File: config.mk
export PLATFORM = ihp-sg13g2
export DESIGN_NAME = mem_arbiter
export DESIGN_NICKNAME = d
export VERILOG_FILES = /design/src/rtl/cpu_types_pkg.sv /design/src/rtl/mem_arbiter.sv
export SDC_FILE = /design/constraint.sdc
export NUM_CORES = 1
export LEC_CHECK = 0
export ABC_AREA = 0
export BUFFER_PORTS_ARGS = -buffer_cell sg13g2_buf_2
export CAP_MARGIN = 20
export CORE_UTILIZATION = 40
export CTS_BUF_LIST = sg13g2_buf_4
export DETAILED_ROUTE_END_ITERATION = 7
export PLACE_DENSITY_LB_ADDON = 0.2
export SYNTH_ARGS = -nofsm -noshare
export SYNTH_HDL_FRONTEND = slang
export SYNTH_SLANG_ARGS = --single-unit
export TNS_END_PERCENT = 10
File: constraint.sdc
create_clock -name CLK -period 1.3 [get_ports CLK]
set_input_delay 0.195 -clock CLK [delete_from_list [all_inputs] [get_ports CLK]]
set_output_delay 0.195 -clock CLK [all_outputs]
set_load 0.02 [all_outputs]
File: src/rtl/cpu_types_pkg.sv
// Shared CPU types: word and RAM handshake types plus the memory arbiter state.
package cpu_types_pkg;

  typedef logic [31:0] word_t;

  typedef enum logic [1:0] {
    FREE   = 2'd0,
    BUSY   = 2'd1,
    ACCESS = 2'd2,
    ERROR  = 2'd3
  } ramstate_t;

  typedef enum logic [1:0] {
    IDLE = 2'd0,
    IACC = 2'd1,
    DACC = 2'd2
  } arb_state_t;

endpackage

File: src/rtl/mem_arbiter.sv
// Single-port RAM arbiter for instruction fetch and data access, data first.
// Optional fetch anti-starvation is built when MEM_ARB_STARVE_EN is defined.
module mem_arbiter
  import cpu_types_pkg::*;
#(
  parameter int RETRY_MAX  = 3,
  parameter int STARVE_LIM = 4
) (
  input  logic       CLK,
  input  logic       nRST,
  input  logic       iREN,
  input  word_t      iaddr,
  output logic       iwait,
  output word_t      iload,
  input  logic       dREN,
  input  logic       dWEN,
  input  word_t      daddr,
  input  word_t      dstore,
  output logic       dwait,
  output word_t      dload,
  output logic       err,
  output logic       ramREN,
  output logic       ramWEN,
  output word_t      ramaddr,
  output word_t      ramstore,
  input  word_t      ramload,
  input  ramstate_t  ramstate,
  output arb_state_t dbg_state
);

  // Handshake: a requester holds its REN/WEN high until its wait line reads 0;
  // wait=0 is a one-cycle completion strobe and the load data is valid only then.
  localparam int CNT_MAX = (RETRY_MAX > STARVE_LIM) ? RETRY_MAX : STARVE_LIM;
  localparam int CW      = $clog2(CNT_MAX + 2);

  arb_state_t    state_q, state_d;
  word_t         addr_q, addr_d;
  word_t         store_q, store_d;
  logic          wen_q, wen_d;
  logic [CW-1:0] retry_q, retry_d;
  logic          owner_req;
  logic          done;
  logic          arb;
  logic          force_i;
`ifdef MEM_ARB_STARVE_EN
  logic [CW-1:0] starve_q, starve_d, starve_cur;
`endif

  always_ff @(posedge CLK or negedge nRST) begin
    if (!nRST) begin
      state_q  <= IDLE;
      addr_q   <= '0;
      store_q  <= '0;
      wen_q    <= 1'b0;
      retry_q  <= '0;
`ifdef MEM_ARB_STARVE_EN
      starve_q <= '0;
`endif
    end else begin
      state_q  <= state_d;
      addr_q   <= addr_d;
      store_q  <= store_d;
      wen_q    <= wen_d;
      retry_q  <= retry_d;
`ifdef MEM_ARB_STARVE_EN
      starve_q <= starve_d;
`endif
    end
  end

  always_comb begin
    state_d   = state_q;
    addr_d    = addr_q;
    store_d   = store_q;
    wen_d     = wen_q;
    retry_d   = retry_q;
    iwait     = 1'b1;
    dwait     = 1'b1;
    err       = 1'b0;
    done      = 1'b0;
    arb       = 1'b0;
    force_i   = 1'b0;
    owner_req = (state_q == DACC) ? (dREN | dWEN) : iREN;

    // A RAM completion is honoured even if the owner drops its request that cycle.
    case (state_q)
      IDLE: arb = 1'b1;
      IACC, DACC: begin
        if (ramstate == ACCESS || (ramstate == ERROR && retry_q == CW'(RETRY_MAX))) begin
          done    = 1'b1;
          arb     = 1'b1;
          err     = (ramstate == ERROR);
          retry_d = '0;
          if (state_q == IACC) iwait = 1'b0;
          else                 dwait = 1'b0;
        end else if (!owner_req) begin
          state_d = IDLE;
          retry_d = '0;
        end else if (ramstate == ERROR) begin
          retry_d = retry_q + CW'(1);
        end
      end
      default: state_d = IDLE;
    endcase

`ifdef MEM_ARB_STARVE_EN
    starve_cur = starve_q;
    if (done && state_q == DACC && iREN && starve_q < CW'(STARVE_LIM))
      starve_cur = starve_q + CW'(1);
    starve_d = starve_cur;
    force_i  = iREN && (starve_cur == CW'(STARVE_LIM));
`endif

    if (arb) begin
      if ((dREN | dWEN) && !force_i) begin
        state_d = DACC;
        addr_d  = daddr;
        store_d = dstore;
        wen_d   = dWEN;
      end else if (iREN) begin
        state_d = IACC;
        addr_d  = iaddr;
        wen_d   = 1'b0;
`ifdef MEM_ARB_STARVE_EN
        starve_d = '0;
`endif
      end else begin
        state_d = IDLE;
      end
    end
  end

  assign ramREN    = (state_q != IDLE) && !wen_q;
  assign ramWEN    = (state_q == DACC) && wen_q;
  assign ramaddr   = addr_q;
  assign ramstore  = store_q;
  assign iload     = ramload;
  assign dload     = ramload;
  assign dbg_state = state_q;

endmodule

File: ihp-sg13g2_excerpts/config.mk
# Excerpt of ihp-sg13g2/config.mk
# A value set with ?= is a default, which the design's own settings replace.
export DONT_USE_CELLS += \
sg13g2_lgcp_1 \
sg13g2_sighold \
sg13g2_slgcp_1 \
sg13g2_dfrbp_2
export IO_PLACER_V ?= Metal2
export IO_PLACER_H ?= Metal3
export MIN_ROUTING_LAYER    ?= Metal2
export MAX_ROUTING_LAYER    ?= Metal5
File: ihp-sg13g2_excerpts/tech.lef
# Excerpt of ihp-sg13g2/lef/sg13g2_tech.lef
LAYER Metal2
  TYPE ROUTING ;
  DIRECTION VERTICAL ;
  PITCH 0.48 ;
  WIDTH 0.20 ;
END Metal2
LAYER Metal3
  TYPE ROUTING ;
  DIRECTION HORIZONTAL ;
  PITCH 0.42 ;
  WIDTH 0.20 ;
END Metal3
LAYER Metal4
  TYPE ROUTING ;
  DIRECTION VERTICAL ;
  PITCH 0.48 ;
  WIDTH 0.20 ;
END Metal4
LAYER Metal5
  TYPE ROUTING ;
  DIRECTION HORIZONTAL ;
  PITCH 0.42 ;
  WIDTH 0.20 ;
END Metal5
# Excerpt of ihp-sg13g2/lef/sg13g2_stdcell.lef
SITE CoreSite
  CLASS CORE ;
  SIZE 0.48 BY 3.78 ;
END CoreSite
File: ihp-sg13g2_excerpts/setRC.tcl
# Excerpt of ihp-sg13g2/setRC.tcl
# Resistance in kohm and capacitance in pF, per um of wire. Final timing uses extracted values instead.
set_layer_rc -layer Metal2 -resistance 2.53519E-03 -capacitance 1.69121E-04
set_layer_rc -layer Metal3 -resistance 1.54329E-03 -capacitance 1.82832E-04
set_layer_rc -layer Metal4 -resistance 6.31424E-04 -capacitance 1.66454E-04
set_layer_rc -layer Metal5 -resistance 6.84051E-04 -capacitance 8.57431E-05
set_wire_rc -signal -resistance 2.07259E-03 -capacitance 1.73072E-04
set_wire_rc -clock -resistance 2.48603E-03 -capacitance 1.44812E-04
File: ihp-sg13g2_excerpts/cells.lib
/* Excerpt of the cell library that the flow read, with its values unchanged. It holds, for a
   selection of cell families, the type with the most instances after synthesis of run 1. Some cells
   of the worst setup path after synthesis of run 1 are included. Delay tables are given for some
   arcs of that path, cut to the rows and columns near its slews and loads. Where several tables fit
   an arc's edges, the slowest sets its delay; tables that set no delay on this path are left out.
   Further tables are examples, with their first few index points only. Everything else is left out.
   */
/* ihp-sg13g2/lib/sg13g2_stdcell_typ_1p20V_25C.lib */
library (sg13g2_stdcell_typ_1p20V_25C) {
  delay_model : table_lookup;
  capacitive_load_unit (1,pf);
  leakage_power_unit : "1pW";
  time_unit : "1ns";
  voltage_unit : "1V";
  nom_temperature : 25;
  nom_voltage : 1.2;
  operating_conditions (sg13g2_stdcell_typ_1p20V_25C) {
    process : 1;
    temperature : 25;
    voltage : 1.2;
  }
  lu_table_template (TIMING_DELAY_7x7ds1) {
    variable_1 : input_net_transition;
    variable_2 : total_output_net_capacitance;
  }
  power_lut_template (passive_POWER_7x1ds1) {
    variable_1 : input_transition_time;
  }
  cell (sg13g2_a221oi_1) {
    area : 14.5152;
    pin (Y) {
      direction : "output";
      function : "!((A1*A2)+(B1*B2)+C1)";
      max_capacitance : 0.3;
      timing () {
        related_pin : "A1";
        timing_sense : negative_unate;
        timing_type : combinational;
        when : "(A2 * B1 * !B2 * !C1)";
        cell_rise (TIMING_DELAY_7x7ds1) {
          index_1 ("0.0186, 0.0966");
          index_2 ("0.001, 0.0234");
          values ( \
            "0.10679, 0.30735", \
            "0.135137, 0.3378" \
          );
        }
      }
    }
    pin (A1) {
      direction : "input";
      capacitance : 0.00296655;
    }
    pin (A2) {
      direction : "input";
      capacitance : 0.00300247;
    }
    pin (B1) {
      direction : "input";
      capacitance : 0.00292453;
    }
    pin (B2) {
      direction : "input";
      capacitance : 0.00302059;
    }
    pin (C1) {
      direction : "input";
      capacitance : 0.0028559;
    }
  }
  cell (sg13g2_a22oi_1) {
    area : 10.8486;
    cell_leakage_power : 138.865;
    pin (Y) {
      direction : "output";
      function : "!((A1*A2)+(B1*B2))";
      max_capacitance : 0.3;
    }
    pin (A1) {
      direction : "input";
      capacitance : 0.00310361;
    }
    pin (A2) {
      direction : "input";
      capacitance : 0.00309569;
    }
    pin (B1) {
      direction : "input";
      capacitance : 0.00303787;
    }
    pin (B2) {
      direction : "input";
      capacitance : 0.00301539;
    }
  }
  cell (sg13g2_buf_1) {
    area : 7.2576;
    cell_leakage_power : 110.317;
    pin (X) {
      direction : "output";
      function : "A";
      max_capacitance : 0.3;
    }
    pin (A) {
      direction : "input";
      capacitance : 0.00226339;
    }
  }
  cell (sg13g2_buf_8) {
    area : 23.5872;
    pin (X) {
      direction : "output";
      function : "A";
      max_capacitance : 2.4;
      timing () {
        related_pin : "A";
        timing_sense : positive_unate;
        timing_type : combinational;
        cell_fall (TIMING_DELAY_7x7ds1) {
          index_1 ("0.0186, 0.0966, 0.174");
          index_2 ("0.001, 0.1872");
          values ( \
            "0.0630408, 0.128584", \
            "0.100198, 0.166951", \
            "0.124937, 0.193854" \
          );
        }
      }
    }
    pin (A) {
      direction : "input";
      capacitance : 0.00856578;
    }
  }
  cell (sg13g2_dfrbpq_1) {
    area : 48.9888;
    cell_leakage_power : 510.516;
    pin (Q) {
      direction : "output";
      function : "IQ";
      max_capacitance : 0.3;
      timing () {
        related_pin : "CLK";
        timing_sense : non_unate;
        timing_type : rising_edge;
        cell_fall (TIMING_DELAY_7x7ds1) {
          index_1 ("0.0186, 0.0966");
          index_2 ("0.001, 0.0234, 0.039");
          values ( \
            "0.154285, 0.209118, 0.243731", \
            "0.191894, 0.246853, 0.281603" \
          );
        }
      }
    }
    pin (CLK) {
      direction : "input";
      capacitance : 0.00276968;
      internal_power () {
        rise_power (passive_POWER_7x1ds1) {
          index_1 ("0.0186, 0.0966, 0.174");
          values ( \
            "0.0110468, 0.0106605, 0.0106869" \
          );
        }
      }
    }
    pin (D) {
      direction : "input";
      capacitance : 0.00141962;
    }
    pin (RESET_B) {
      direction : "input";
      capacitance : 0.00508666;
    }
    ff (IQ,IQN) {
      clear : "RESET_B'";
      clocked_on : "CLK";
      next_state : "D";
    }
  }
  cell (sg13g2_mux2_1) {
    area : 18.144;
    pin (X) {
      direction : "output";
      function : "(!S*A0)+(S*A1)";
      max_capacitance : 0.3;
      timing () {
        related_pin : "S";
        timing_sense : negative_unate;
        timing_type : combinational;
        when : "(A0 * !A1)";
        cell_rise (TIMING_DELAY_7x7ds1) {
          index_1 ("0.0186, 0.0966, 0.174");
          index_2 ("0.001, 0.0234");
          values ( \
            "0.115562, 0.184804", \
            "0.148863, 0.218209", \
            "0.169573, 0.238893" \
          );
        }
      }
    }
    pin (A0) {
      direction : "input";
      capacitance : 0.00278055;
    }
    pin (A1) {
      direction : "input";
      capacitance : 0.00288461;
    }
    pin (S) {
      direction : "input";
      capacitance : 0.00505031;
    }
  }
  cell (sg13g2_nand3b_1) {
    area : 12.7008;
    cell_leakage_power : 134.524;
    pin (Y) {
      direction : "output";
      function : "!(!A_N*B*C)";
      max_capacitance : 0.3;
    }
    pin (A_N) {
      direction : "input";
      capacitance : 0.00222256;
    }
    pin (B) {
      direction : "input";
      capacitance : 0.00297309;
    }
    pin (C) {
      direction : "input";
      capacitance : 0.00298984;
    }
  }
  cell (sg13g2_o21ai_1) {
    area : 9.072;
    cell_leakage_power : 126.64;
    pin (Y) {
      direction : "output";
      function : "!((A1+A2)*B1)";
      max_capacitance : 0.3;
    }
    pin (A1) {
      direction : "input";
      capacitance : 0.00337155;
    }
    pin (A2) {
      direction : "input";
      capacitance : 0.0033406;
    }
    pin (B1) {
      direction : "input";
      capacitance : 0.00320963;
    }
  }
  cell (sg13g2_or2_1) {
    area : 9.072;
    pin (X) {
      direction : "output";
      function : "(A+B)";
      max_capacitance : 0.3;
      timing () {
        related_pin : "B";
        timing_sense : positive_unate;
        timing_type : combinational;
        cell_rise (TIMING_DELAY_7x7ds1) {
          index_1 ("0.0966, 0.174, 0.3294");
          index_2 ("0.001, 0.0234");
          values ( \
            "0.0863646, 0.152687", \
            "0.107793, 0.174958", \
            "0.137422, 0.208057" \
          );
        }
      }
    }
    pin (A) {
      direction : "input";
      capacitance : 0.00246875;
    }
    pin (B) {
      direction : "input";
      capacitance : 0.00229712;
    }
  }
}
Word-level counts from Yosys, hierarchy flattened

Index checks and enable logic that the tools add are counted.

Bits in registers: 70
Output and inout bits: 135
Bits of input ports: 135
Word-level logic and storage cells: 53

Muxes and demuxes: 24
Bitwise gates (word level): 1
Reductions and logical operators: 13
Equal/unequal tests: 9
$add $sub $neg: 1

Operators with widths:

| cell                                                                    | count |
|---|---|
| 32-bit 2-to-1 mux                                                       | 2 |
| 1-bit 2-to-1 mux                                                        | 13 |
| 3-bit 2-to-1 mux                                                        | 3 |
| 2-bit 2-to-1 mux                                                        | 4 |
| 2-bit equality test, second input constant                              | 3 |
| 3-bit inequality test, second input constant                            | 2 |
| 2-bit AND reduction                                                     | 3 |
| 2-bit case mux with 2 select lines                                      | 1 |
| 2-bit nonzero test                                                      | 2 |
| 3-bit by 1-bit adder with 3-bit output, second input constant           | 1 |
| 3-bit by 2-bit equality test with 1-bit output, second input constant   | 1 |
| 1-bit logical AND                                                       | 3 |
| 3-bit by 1-bit inequality test with 1-bit output, second input constant | 1 |
| 3-bit AND reduction                                                     | 1 |
| 2-bit by 1-bit equality test with 1-bit output, second input constant   | 1 |
| 2-bit logical NOT                                                       | 1 |
| 2-bit inequality test, second input constant                            | 1 |
| 1-bit case mux with 2 select lines                                      | 1 |
| 2-bit OR reduction                                                      | 1 |
| 1-bit logical NOT                                                       | 1 |
| 1-bit logical OR                                                        | 1 |
| 1-bit bitwise OR                                                        | 1 |

Logic depth before layout (Yosys ltp)

Gate-level depths: netlist of run 1.

Depth in word-level cells: 7
Mapped depth: 7

Worst setup path before layout of run 1

No wires, ideal clock.

Kind: reg-to-reg
Start: register state_q[1], in the netlist dbg_state[1]
End: register store_q[0], in the netlist ramstore[0]
Data required time: 1,181 ps
Cell stages (with the launch flop): 8
Arrival time: 1,083 ps
Slack: 98 ps
Setup time: 119 ps
Period minus slack after synthesis: 1,202 ps
Path through: dfrbpq_1 buf_1 a221oi_1 or2_1 buf_8 nand2_2 buf_8 mux2_1

Word-level cells in the longest chain between the ends: 4

Ends and longest elaborated chain:

| element                                                                                      | RTL line          | source |
|---|---|---|
| start: declaration                                                                           | mem_arbiter.sv:36 | `arb_state_t state_q, state_d;` |
| start signal: assignment                                                                     | mem_arbiter.sv:60 | `state_q <= state_d;` |
| 2-bit equality test / 2-bit by 1-bit equality test with 1-bit output (equally long branches) | mem_arbiter.sv:86 | `case (state_q)` |
| 2-bit OR reduction                                                                           | mem_arbiter.sv:86 |  |
| 1-bit case mux with 2 select lines (*)                                                       | mem_arbiter.sv:86 |  |
| 2-bit AND reduction (no source line) (*)                                                     | -                 |  |
| end signal: assignment                                                                       | mem_arbiter.sv:62 | `store_q <= store_d;` |
| end: declaration                                                                             | mem_arbiter.sv:38 | `word_t store_q, store_d;` |

Every way passes the cells marked *; elsewhere a longest branch is shown, timed or not.
A chain may end at the register's enable or synchronous reset.

Final worst setup path of run 1

Start: register retry_q[2]
End: output iwait

Word-level cells in the longest chain between the ends: 5

Ends and longest elaborated chain:

| element                                        | RTL line          | source |
|---|---|---|
| start: declaration                             | mem_arbiter.sv:40 | `logic [CW-1:0] retry_q, retry_d;` |
| start signal: assignment                       | mem_arbiter.sv:64 | `retry_q <= retry_d;` |
| 3-bit by 2-bit equality test with 1-bit output | mem_arbiter.sv:89 | `if (ramstate == ACCESS \|\| (ramstate == ERROR && retry_q == CW'(RETRY_MAX))) begin` |
| 1-bit logical AND                              | mem_arbiter.sv:89 |  |
| 1-bit logical OR                               | mem_arbiter.sv:89 |  |
| 1-bit 2-to-1 mux                               | mem_arbiter.sv:89 |  |
| 1-bit 2-to-1 mux                               | mem_arbiter.sv:86 |  |
| end: declaration                               | mem_arbiter.sv:13 | `output logic iwait,` |

Every way passes these cells.

Use of the excerpt's cells after synthesis of run 1

Instances and area:

| cell type        | count | area of all instances (um2) |
|---|---|---|
| buf_1            | 83    | 602.4 |
| dfrbpq_1         | 70    | 3,429.2 |
| o21ai_1          | 37    | 335.7 |
| nand3b_1         | 35    | 444.5 |
| a22oi_1          | 34    | 368.9 |
| mux2_1           | 32    | 580.6 |
| buf_8            | 4     | 94.3 |
| or2_1            | 2     | 18.1 |
| a221oi_1         | 1     | 14.5 |
| other types (11) | 63    | 446.3 |
| total            | 361   | 6,334.6 |

Slew, load and delay along the worst setup path after synthesis of run 1

No wires, ideal clock.

Kind: reg-to-reg
Clock arrival at the launching flip-flop: 0.0000 ns

Arc by arc:

| cell type | timing arc | edge in and out | input slew (ns) | fanout | load capacitance (pF) | cell delay (ns) |
|---|---|---|---|---|---|---|
| dfrbpq_1  | CLK->Q     | rise->fall      | 0.0000          | 2      | 0.0222                | 0.1973 |
| buf_1     | A->X       | fall->fall      | 0.0754          | 9      | 0.0288                | 0.1448 |
| a221oi_1  | A1->Y      | fall->rise      | 0.0961          | 2      | 0.0059                | 0.1791 |
| or2_1     | B->X       | rise->rise      | 0.1460          | 1      | 0.0087                | 0.1231 |
| buf_8     | A->X       | rise->rise      | 0.0491          | 7      | 0.0221                | 0.0790 |
| nand2_2   | B->Y       | rise->fall      | 0.0259          | 5      | 0.0353                | 0.1113 |
| buf_8     | A->X       | fall->fall      | 0.1157          | 10     | 0.0500                | 0.1240 |
| mux2_1    | S->X       | fall->rise      | 0.0372          | 1      | 0.0014                | 0.1248 |

Arrival time: 1.0832 ns
Data required time: 1.1812 ns
Slack: 0.0980 ns

==> Implementation_results.wiki, run 1 <==
{| class="wikitable"
! Metric !! Value
|-
| Global routing usage on Metal4 || 0.00158
|-
| Number of standard-cell rows in the floorplan || 32
|-
| Leakage power of the design || slightly below 500 nW
|-
| Vias in the first global route || 3195
|-
| Classification of the worst setup path || reg2out
|-
| Vias || 2941
|-
| Clock-pin slew of the registers on the worst-case setup and hold paths || 0.05 ns
|-
| Maximum number of pins on one net before global-route repair || 17
|-
| Storage cell area || 3430 sq um
|-
| Buffers added on ports || 173
|-
| Post-layout minimum cycle time || 1.24 ns
|-
| Mean post-synth cell area || 17.6 sq um
|-
| Chip Width || around 160 microns
|-
| Status || finished, violations left
|-
| Achievable Freq || 809 MHz
|-
| Crit path arrival time || 1.04 ns
|-
| Post-Layout Inst Area || 8140 sq um
|-
| Pins over their fanout limit || 1
|-
| Starting DRT DRC Count || 103
|-
| Clock Path Buffers || 2
|-
| Final sum of negative setup slack || 0 ns
|-
| Total grt overflow || 0
|-
| Final weighted congestion in routability-driven placement || 0.590
|-
| Residual DRC || 0
|-
| Class of the worst hold path || in2reg
|-
| Clock sink count || 70
|-
| Final count of pins violating max slew || 0
|-
| Global routing usage on Metal3 || 0.141
|-
| Post-layout net count || 665
|-
| Type of destination of the critical path || output pin
|-
| Number of ports placed on the die boundary || 270
|-
| Post-route setup slack || 0.0643 ns
|-
| Yosys reg bits || 70
|-
| Setup violators final || 0
|-
| Average vias per placed instance || 5.47
|-
| Sequential element share of the synthesized area || 0.541
|-
| Cell Area, Synth || 6340 sq um
|-
| Highest ir drop seen on vdd || 12.8 mV
|-
| Global-route Metal2 utilization || 0.167
|-
| Cell area power density || about 750 nW/um^2
|-
| Clock H-tree levels || 4
|-
| Area taken by multi-input logic gates || 2030 sq um
|-
| Fin Clk Skew || 0.00583 ns
|-
| Routed wire length per instance || 27.8 microns
|-
| Area growth, synth to finish || 28.5%
|-
| Pre-CTS setup slack || 0.00758 ns
|-
| Core Area || 15200 sq um
|-
| Effective utilization at floorplan || 0.418
|-
| DP Wirelength || 12400 microns
|-
| CP max stage delay || 0.18 ns
|-
| Initial antenna violation count || 0
|-
| Most congested layer reported by global routing || Metal2
|-
| Area of placed instances || between 7000 and 8000 sq um
|-
| Ratio of final minimum period to clock period || 0.951
|-
| Final antenna-violating net count || 0
|-
| Hold Fails Final Rpt || 0
|-
| Later-pin clock latency in the skew report || between 0.2 and 0.3 ns
|-
| Global-route wire length before repair || ~22000 microns
|-
| Smallest hold slack || 0.106 ns
|-
| Max-slew headroom || 0.903
|-
| Highest-count cells in the layout ignoring fill and taps || 184 x sg13g2_buf_2, 68 x sg13g2_dfrbpq_1, 44 x sg13g2_inv_1
|-
| Post-Synthesis Net Count || about 500
|-
| Critical path fanouts, max || 4
|-
| CTS tree || done
|-
| Number of warnings printed during yosys synthesis || 1
|-
| Most common cell after layout, fill and taps aside || sg13g2_buf_2
|-
| Die area || 25900 sq um
|-
| Type of element launching the critical path || register
|-
| Cells along the critical path || nand3b_1 > buf_2 > a21oi_2 > nand3b_1 > buf_2
|-
| Drt first pass iters || 4
|-
| Total wire length after detailed routing || 14900 microns
|-
| Unrepaired setup endpoints after global routing || yes
|-
| Overall global routing resource usage || 0.0768
|-
| Master of the slowest instance on the critical path || sg13g2_dfrbpq_1
|-
| Worst EP required || 1.11 ns
|-
| Share of post-route cells with drive strength above 1 || 0.401
|-
| Cell at the root of the clock tree || sg13g2_buf_4
|-
| Tapcells inserted || 0
|-
| Die extent in y || 161 microns
|-
| Fill cell total of the finished layout || 855
|-
| Number of diodes added for antenna fixing || 0
|-
| Number of cells produced by synthesis || 361
|-
| Worst slew pin tran || 0.243 ns
|-
| Violations in the final reports || max-fanout violations
|-
| Number of buffers created by CTS || 17
|-
| Number of distinct library cell variants in the gate-level netlist after synthesis || 20
|-
| Max cap viols || 0
|}
routing by layer:
metal	part of all wire	routed length (microns)	vias to the layer above
Metal1	-	-	1572
Metal2	0.49	7390	1333
Metal3	0.50	7470	36
Metal4	0.0056	83	0
Metal5	0	0	-
area by class of cell:
class	instances	share of cell area
multi-input combinational	170	0.250
sequential	70	0.422
clock inverter	10	0.00668
inverter	34	0.0227
timing repair buffer	237	0.269
clock buffer	17	0.0303
power by group:
part	switching, mW	internal (mW)
sequential	0.158	3.48
clock	0.507	0.498
combinational	0.768	0.697
total	1.43	4.68
cells in the mapped netlist:
master	instances	area, sq um
sg13g2_nand2b_1	3	27.2
sg13g2_nand2_1	4	29.0
sg13g2_nor3_1	2	18.1
sg13g2_a22oi_1	34	369
sg13g2_mux2_1	32	581
sg13g2_a21o_1	2	25.4
sg13g2_nor2b_1	3	27.2
sg13g2_o21ai_1	37	336
sg13g2_and2_1	4	36.3
sg13g2_a21oi_1	4	36.3
sg13g2_nand2_2	1	10.9
sg13g2_buf_1	83	602
sg13g2_xnor2_1	1	14.5
sg13g2_nand3b_1	35	445
sg13g2_or2_1	2	18.1
sg13g2_nor2_1	5	36.3
sg13g2_a221oi_1	1	14.5
sg13g2_inv_1	34	185
sg13g2_buf_8	4	94.3
sg13g2_dfrbpq_1	70	3430
kinds of logic after synthesis:
| kind of cell | Yosys count | synth area share |
|---|---|---|
| buf+inv | 121 | 0.139 |
| compound gates | 78 | 0.123 |
| flops | 70 | 0.541 |
| simple gates | 59 | 0.102 |
| mux | 32 | 0.0917 |
| xor+xnor | 1 | 0.00229 |
registers in the layout, indices dropped and copies added, names as in the netlist:
name	cells
ramaddr	32
retry_q	3
dbg_state	2
ramstore	32
wen_q	1
final timing paths:
kind                                              from                  endpoint  slack [ns]  depth (start not counted)
worst max-delay path            retry_q[2]$_DFFE_PN0P_                     iwait        0.06                          5
worst min-delay path                        dstore[17]  ramstore[17]$_DFFE_PN0P_        0.11                          2
worst max register to register  retry_q[2]$_DFFE_PN0P_  ramstore[26]$_DFFE_PN0P_        0.11                          7
worst min register to register  retry_q[2]$_DFFE_PN0P_    retry_q[2]$_DFFE_PN0P_        0.29                          1
max in group asynchronous                         nRST  ramstore[28]$_DFFE_PN0P_        0.70                          3
min in group asynchronous                         nRST         wen_q$_DFFE_PN0P_        0.14                          1
timing repair:
action / in CTS / in global routing
setup buffers: 0 / 6
pin swaps: 0 / 4
hold buffers: 0 / 0
gates resized for setup: 2 / 9
setup endpoints to repair: 3 / 58
per-stage QoR:
| stage | power [mW] | cells | util |
|---|---|---|---|
| CTS | 6.13 | 532 | 0.532 |
| detailed placement | 5.11 | 505 | 0.511 |
| global placement | 5.09 | 505 | 0.511 |
| floorplan | 4.52 | 361 | - |
| global route | 6.38 | 538 | 0.537 |
| finish | 6.11 | 538 | 0.537 |
worst max-delay path: cells and delay by family, from the launching register on:
kind	cells	cell delay, ns
AOI/OAI and AO/OA	1	0.11
buffers and inverters	2	0.23
DFF	1	0.18
and+or+nand+nor	2	0.24
Note: power is estimated with default switching activity, not from simulation.
==> inputs of run 2 (changes only) <==
- CORE_ASPECT_RATIO: not set -> 1.4
==> run 2 against run 1 <==
- sequential power hardly changed
- sequential cell count unchanged
- clock skew decreased by 0.00075 ns
- design area shrank 1.6%
- via count fell by 0.92%
- the flow still finishes with violations (max-fanout violations)
- clock power hardly changed
- die area grew 0.48%
- worst setup slack got worse by 0.012 ns
- worst hold slack worse by 0.011 ns
==> Implementation_results.wiki, run 2 (synthesized netlist as in run 1, its figures left out) <==
{| class="wikitable"
! Metric !! Value
|-
| Status || finished, violations left
|-
| Violations in the final reports || max-fanout violations
|-
| Clock Path Buffers || 2
|-
| Share of post-route cells with drive strength above 1 || 0.411
|-
| Maximum number of pins on one net before global-route repair || 17
|-
| Class of the worst hold path || in2reg
|-
| Initial antenna violation count || 0
|-
| Combinational cell fraction of total power || 0.235
|-
| Storage cell area || 3430 sq um
|-
| Drt first pass iters || 4
|-
| Overall global routing resource usage || 0.0776
|-
| Pins over their fanout limit || 1
|-
| Tapcells inserted || 0
|-
| Post-layout net count || approximately 660
|-
| Internal power summed over all cells || approximately 4.6 mW
|-
| Area taken by multi-input logic gates || 2040 sq um
|-
| Leakage power of the design || between 500 and 600 nW
|-
| Chip Width || 141 microns
|-
| Worst slew pin tran || 0.229 ns
|-
| Most common cell after layout, fill and taps aside || sg13g2_buf_2
|-
| Total power consumption of the routed design || 6.06 mW
|-
| Effective utilization at floorplan || 0.405
|-
| Hold Fails Final Rpt || 0
|-
| Number of buffers created by CTS || 17
|-
| Post-layout minimum cycle time || around 1.2 ns
|-
| Max cap viols || 0
|-
| Clock-pin slew of the registers on the worst-case setup and hold paths || approximately 0.04 ns
|-
| Ratio of final minimum period to clock period || 0.960
|-
| Pre-CTS setup slack || 0.0231 ns
|-
| Total grt overflow || 0
|-
| Worst EP required || 1.11 ns
|-
| Post-Layout Inst Area || around 8000 sq um
|-
| Achievable Freq || 802 MHz
|-
| Die area || 26000 sq um
|-
| Later-pin clock latency in the skew report || about 0.29 ns
|-
| Number of standard cells in the layout, taps in and fillers out || 531
|-
| Smallest hold slack || 0.0955 ns
|-
| Fin Clk Skew || slightly above 0.005 ns
|-
| Crit path arrival time || 1.05 ns
|-
| Placed cell count || 500
|-
| Clock H-tree levels || 4
|-
| Type of element launching the critical path || register
|-
| Setup violators final || 0
|-
| Vias || 2914
|-
| Highest ir drop seen on vdd || 9.49 mV
|-
| Final antenna-violating net count || 0
|-
| Area of placed instances || 7650 sq um
|-
| Average vias per placed instance || 5.49
|-
| Number of diodes added for antenna fixing || 0
|-
| DP Wirelength || roughly 12000 microns
|-
| Share of the core filled with cells in the final layout || 0.513
|-
| Final weighted congestion in routability-driven placement || 0.566
|-
| Residual DRC || 0
|-
| Max-slew headroom || 0.909
|-
| Vias in the first global route || roughly 3100
|-
| Cell at the root of the clock tree || sg13g2_buf_4
|-
| Clock power frac || 0.164
|-
| Die extent in y || 184 microns
|-
| Buffers added on ports || ~170
|-
| Unrepaired setup endpoints after global routing || yes
|-
| Critical path fanouts, max || 5
|-
| Core Area || 15600 sq um
|-
| CTS tree || done
|-
| Number of ports placed on the die boundary || 270
|-
| Reg power frac || 0.601
|-
| Area growth, synth to finish || 26.5%
|-
| Type of destination of the critical path || output pin
|-
| Fraction of power spent switching nets || 0.233
|-
| Routed wire length per instance || 27.8 microns
|-
| Clock sink count || 70
|-
| Starting DRT DRC Count || 123
|-
| Global-route wire length before repair || approximately 22000 microns
|-
| Power spent charging and discharging nets || 1.41 mW
|-
| Highest-count cells in the layout ignoring fill and taps || 190 x sg13g2_buf_2, 68 x sg13g2_dfrbpq_1, 44 x sg13g2_inv_1
|-
| Hold-fix buffers, CTS || 0
|-
| Cell area power density || approximately 760 nW/um^2
|-
| Classification of the worst setup path || reg2out
|-
| Final sum of negative setup slack || 0 ns
|-
| Final count of pins violating max slew || 0
|-
| Post-route setup slack || 0.0526 ns
|-
| Fill cell total of the finished layout || 915
|-
| Total wire length after detailed routing || 14800 microns
|-
| Number of standard-cell rows in the floorplan || 39
|}
-- run 2: cell count changes in the layout (fill, tap and decap cells not counted) --
| cell | change |
|---|---|
| sg13g2_nand2_2 | +1 |
| sg13g2_buf_8 | -6 |
| sg13g2_nand2_1 | -1 |
| sg13g2_buf_4 | +1 |
| sg13g2_buf_2 | +6 |
| sg13g2_buf_1 | -8 |
-- run 2: repair_timing --
| item | CTS | global route |
|---|---|---|
| endpoints found under the setup margin | 3 | 51 |
| setup buffers | 0 | 4 |
| gates resized for setup | 4 | 9 |
| pin swaps | 2 | 3 |
-- run 2: worst max-delay path, cell delays in order, from the launching register on --
cell and delay [ns]:
sg13g2_dfrbpq_2 0.21, sg13g2_nand3b_1 0.11, sg13g2_buf_2 0.11, sg13g2_a21oi_2 0.08, sg13g2_buf_1 0.10, sg13g2_nand2_2 0.05
sg13g2_buf_2 0.10
-- run 2: area by class of cell --
type                       count  area share
inverter                      34      0.0231
multi-input combinational    170       0.254
sequential                    70       0.428
timing repair buffer         230       0.257
clock buffer                  17      0.0308
clock inverter                10     0.00679
-- run 2: worst paths after layout --
| check | cells past startpoint | slack [ns] | end | from |
|---|---|---|---|---|
| worst max register to register | 6 | 0.13 | ramstore[1]$_DFFE_PN0P_ | retry_q[1]$_DFFE_PN0P_ |
| worst max-delay path | 6 | 0.05 | dwait | retry_q[1]$_DFFE_PN0P_ |
| min in group asynchronous | 1 | 0.15 | retry_q[1]$_DFFE_PN0P_ | nRST |
| worst min register to register | 1 | 0.28 | retry_q[2]$_DFFE_PN0P_ | retry_q[2]$_DFFE_PN0P_ |
| max in group asynchronous | 3 | 0.70 | ramstore[20]$_DFFE_PN0P_ | nRST |
| worst min-delay path | 2 | 0.1 | ramstore[19]$_DFFE_PN0P_ | dstore[19] |
-- run 2: power by group through the flow --
| stage | registers (mW) | clock network (mW) | logic [mW] |
|---|---|---|---|
| 2_1_floorplan | 3.91 | 0 | 0.610 |
| 3_5_place_dp | 3.67 | 0 | 1.42 |
| 6_report | 3.64 | 0.997 | 1.42 |
| 3_3_place_gp | 3.67 | 0 | 1.39 |
| 4_1_cts | 3.65 | 1.03 | 1.43 |
| 5_1_grt | 3.68 | 1.12 | 1.55 |
-- run 2: routing by layer --
layer / vias to the layer above / wire length [microns] / share of wire / track usage
Metal5: - / 0 / 0 / 0
Metal4: 0 / 211 / 0.014 / 0.00405
Metal3: 44 / 6800 / 0.46 / 0.125
Metal2: 1312 / 7740 / 0.52 / 0.188
Metal1: 1558 / - / - / -
==> inputs of run 3 (changes only) <==
- CORE_UTILIZATION: 40 -> 48
- PLACE_DENSITY: not set -> 0.9
- PLACE_DENSITY_LB_ADDON: 0.2 -> not set
- clock period: 1.3 -> 1.5 ns (I/O delays scaled with it)
==> run 3 against run 2 <==
- the run still ends with max-fanout violations unresolved
- design area is 0.66% lower
- sequential power is 13% lower
- clock power is 12% lower
- clock skew hardly changed
- first-iteration DRC count is 39% higher
- largest power group unchanged
- highest routed layer unchanged
==> Implementation_results.wiki, run 3 (synthesized netlist as in run 1, its figures left out) <==
{| class="wikitable"
! Metric !! Value
|-
| Starting DRT DRC Count || about 170
|-
| Worst EP required || 1.66 ns
|-
| Area growth, synth to finish || 25.7%
|-
| Master of the slowest instance on the critical path || sg13g2_dfrbpq_1
|-
| Chip Width || approximately 130 microns
|-
| Type of element launching the critical path || register
|-
| Residual DRC || 0
|-
| Share of post-route cells with drive strength above 1 || 0.380
|-
| Hold Fails Final Rpt || 0
|-
| Critical path fanouts, max || 8
|-
| Initial antenna violation count || 0
|-
| Cell family with most CP delay || simple AND/OR/NAND/NOR gates
|-
| Number of ports placed on the die boundary || 270
|-
| Hold-fix buffers, CTS || 0
|-
| Routed wire length per instance || 30.1 microns
|-
| Buffers added on ports || 173
|-
| Class of the worst hold path || in2async
|-
| Cell area power density || 664 nW/um^2
|-
| Effective utilization at floorplan || 0.496
|-
| Vias in the first global route || 3148
|-
| Maximum number of pins on one net before global-route repair || 17
|-
| Tapcells inserted || 0
|-
| Achievable Freq || ~730 MHz
|-
| Ratio of final minimum period to clock period || 0.911
|-
| Post-layout net count || 658
|-
| Average vias per placed instance || 5.81
|-
| Number of diodes added for antenna fixing || 0
|-
| Start point of the critical path || retry_q[0]$_DFFE_PN0P_
|-
| Cells along the critical path || nand3b_1 > a221oi_1 > or2_1 > nand2_2 > buf_2 > buf_2 > mux2_1
|-
| Unrepaired setup endpoints after global routing || no
|-
| Clock Path Buffers || 2
|-
| Die area || between 20000 and 25000 sq um
|-
| Stages on worst setup path || 7
|-
| Vias || between 3000 and 4000
|-
| Max cap viols || 0
|-
| FF-to-FF Start || retry_q[0]$_DFFE_PN0P_
|-
| Share of the core filled with cells in the final layout || 0.624
|-
| Highest ir drop seen on vdd || 5.14 mV
|-
| Status || finished, violations left
|-
| Global-route wire length before repair || 23500 microns
|-
| DP Wirelength || about 13000 microns
|-
| Most frequent cell on the critical path || sg13g2_buf_2
|-
| Final count of pins violating max slew || 0
|-
| Die extent in y || 171 microns
|-
| Violations in the final reports || max-fanout violations
|-
| Crit path buf inv count || 2
|-
| Classification of the worst setup path || reg2reg
|-
| Fill cell total of the finished layout || approximately 650
|-
| Leakage power of the design || approximately 350 nW
|-
| R2R setup slack || 0.13 ns
|-
| Most common cell after layout, fill and taps aside || sg13g2_buf_2
|-
| CP max stage delay || 0.24 ns
|-
| Setup violators final || 0
|-
| Later-pin clock latency in the skew report || 0.28 ns
|-
| Fin Clk Skew || 0.00535 ns
|-
| Total wire length after detailed routing || between 15000 and 20000 microns
|-
| FF-to-FF path depth || 7
|-
| Clock sink count || 70
|-
| Worst slew pin tran || 0.257 ns
|-
| Final weighted congestion in routability-driven placement || ~0.54
|-
| Highest-count cells in the layout ignoring fill and taps || 180 x sg13g2_buf_2, 70 x sg13g2_dfrbpq_1, 47 x sg13g2_buf_1
|-
| Number of buffers created by CTS || 17
|-
| Clock H-tree levels || 4
|-
| Final sum of negative setup slack || 0 ns
|-
| RR Endpoint || ramstore[1]$_DFFE_PN0P_
|-
| Destination of the critical timing path || ramstore[1]$_DFFE_PN0P_
|-
| Type of destination of the critical path || register
|-
| Cell at the root of the clock tree || sg13g2_buf_4
|-
| Number of standard-cell rows in the floorplan || 35
|-
| Pins over their fanout limit || 1
|-
| Final antenna-violating net count || 0
|-
| Total grt overflow || 0
|-
| Post-layout minimum cycle time || 1.37 ns
|-
| Drt first pass iters || 4
|-
| Overall global routing resource usage || 0.0965
|-
| Core Area || 12800 sq um
|-
| Max-slew headroom || 0.898
|-
| CTS tree || done
|-
| Crit path arrival time || approximately 1.5 ns
|-
| Clock-pin slew of the registers on the worst-case setup and hold paths || 0.04 ns
|}
-- run 3: changes by cell type in the layout (fill, tap and decap cells not counted) --
cell	before	now
sg13g2_dfrbpq_1	68	70
sg13g2_buf_1	35	47
sg13g2_dfrbpq_2	2	0
sg13g2_nand2_2	2	1
sg13g2_nor2b_1	2	3
sg13g2_buf_8	1	0
sg13g2_buf_2	190	180
sg13g2_nand2_1	3	4
sg13g2_nor2b_2	1	0
sg13g2_buf_4	21	20
-- run 3: metal layers --
metal	routed length (microns)	global-route usage	vias to the layer above	part of all wire
Metal1	-	-	1556	-
Metal2	8330	0.251	1394	0.52
Metal3	6900	0.142	135	0.43
Metal4	774	0.00866	0	0.048
Metal5	0	0	-	0
-- run 3: area by class of cell --
cell class	instances	area (sq um)	area share
flip-flops and latches	70	3430	0.431
multi-input cells	170	2030	0.255
repair buffers	230	2020	0.253
clock buffers	17	247	0.0310
inverters	34	185	0.0232
clock inverters	10	54.4	0.00684
-- run 3: where the power goes --
part	internal, mW	switching [mW]
registers	3.01	0.152
logic	0.565	0.682
clock network	0.432	0.445
total	4.01	1.28
-- run 3: per-stage QoR --
| step | hold slack, ns | worst slack [ns] | cells | power, mW | area [sq um] |
|---|---|---|---|---|---|
| after floorplan | 0.254 | 0.298 | 361 | 3.92 | 6340 |
| after global placement | 0.262 | 0.202 | 498 | 4.36 | 7600 |
| after detailed placement | 0.266 | 0.0265 | 499 | 4.42 | 7610 |
| after CTS | 0.119 | 0.0181 | 526 | 5.30 | 7910 |
| after global routing | 0.0990 | 0.0324 | 531 | 5.51 | 7960 |
| final | 0.135 | 0.134 | 531 | 5.29 | 7960 |
-- run 3: worst min-delay path by stage --
| stage | startpoint | end | slack (ns) | depth (start not counted) |
|---|---|---|---|---|
| after floorplan | retry_q[2]$_DFFE_PN0P_ | retry_q[2]$_DFFE_PN0P_ | 0.25 | 1 |
| after global placement | retry_q[2]$_DFFE_PN0P_ | retry_q[2]$_DFFE_PN0P_ | 0.26 | 1 |
| after detailed placement | retry_q[2]$_DFFE_PN0P_ | retry_q[2]$_DFFE_PN0P_ | 0.27 | 1 |
| after CTS | nRST | ramstore[18]$_DFFE_PN0P_ | 0.12 | 1 |
| after global routing | nRST | ramstore[18]$_DFFE_PN0P_ | 0.1 | 1 |
| final | nRST | ramstore[18]$_DFFE_PN0P_ | 0.13 | 1 |
-- run 3: timing repair --
item,CTS,global route
endpoints found under the setup margin,0,12
setup buffers,0,5
resized for setup,0,3
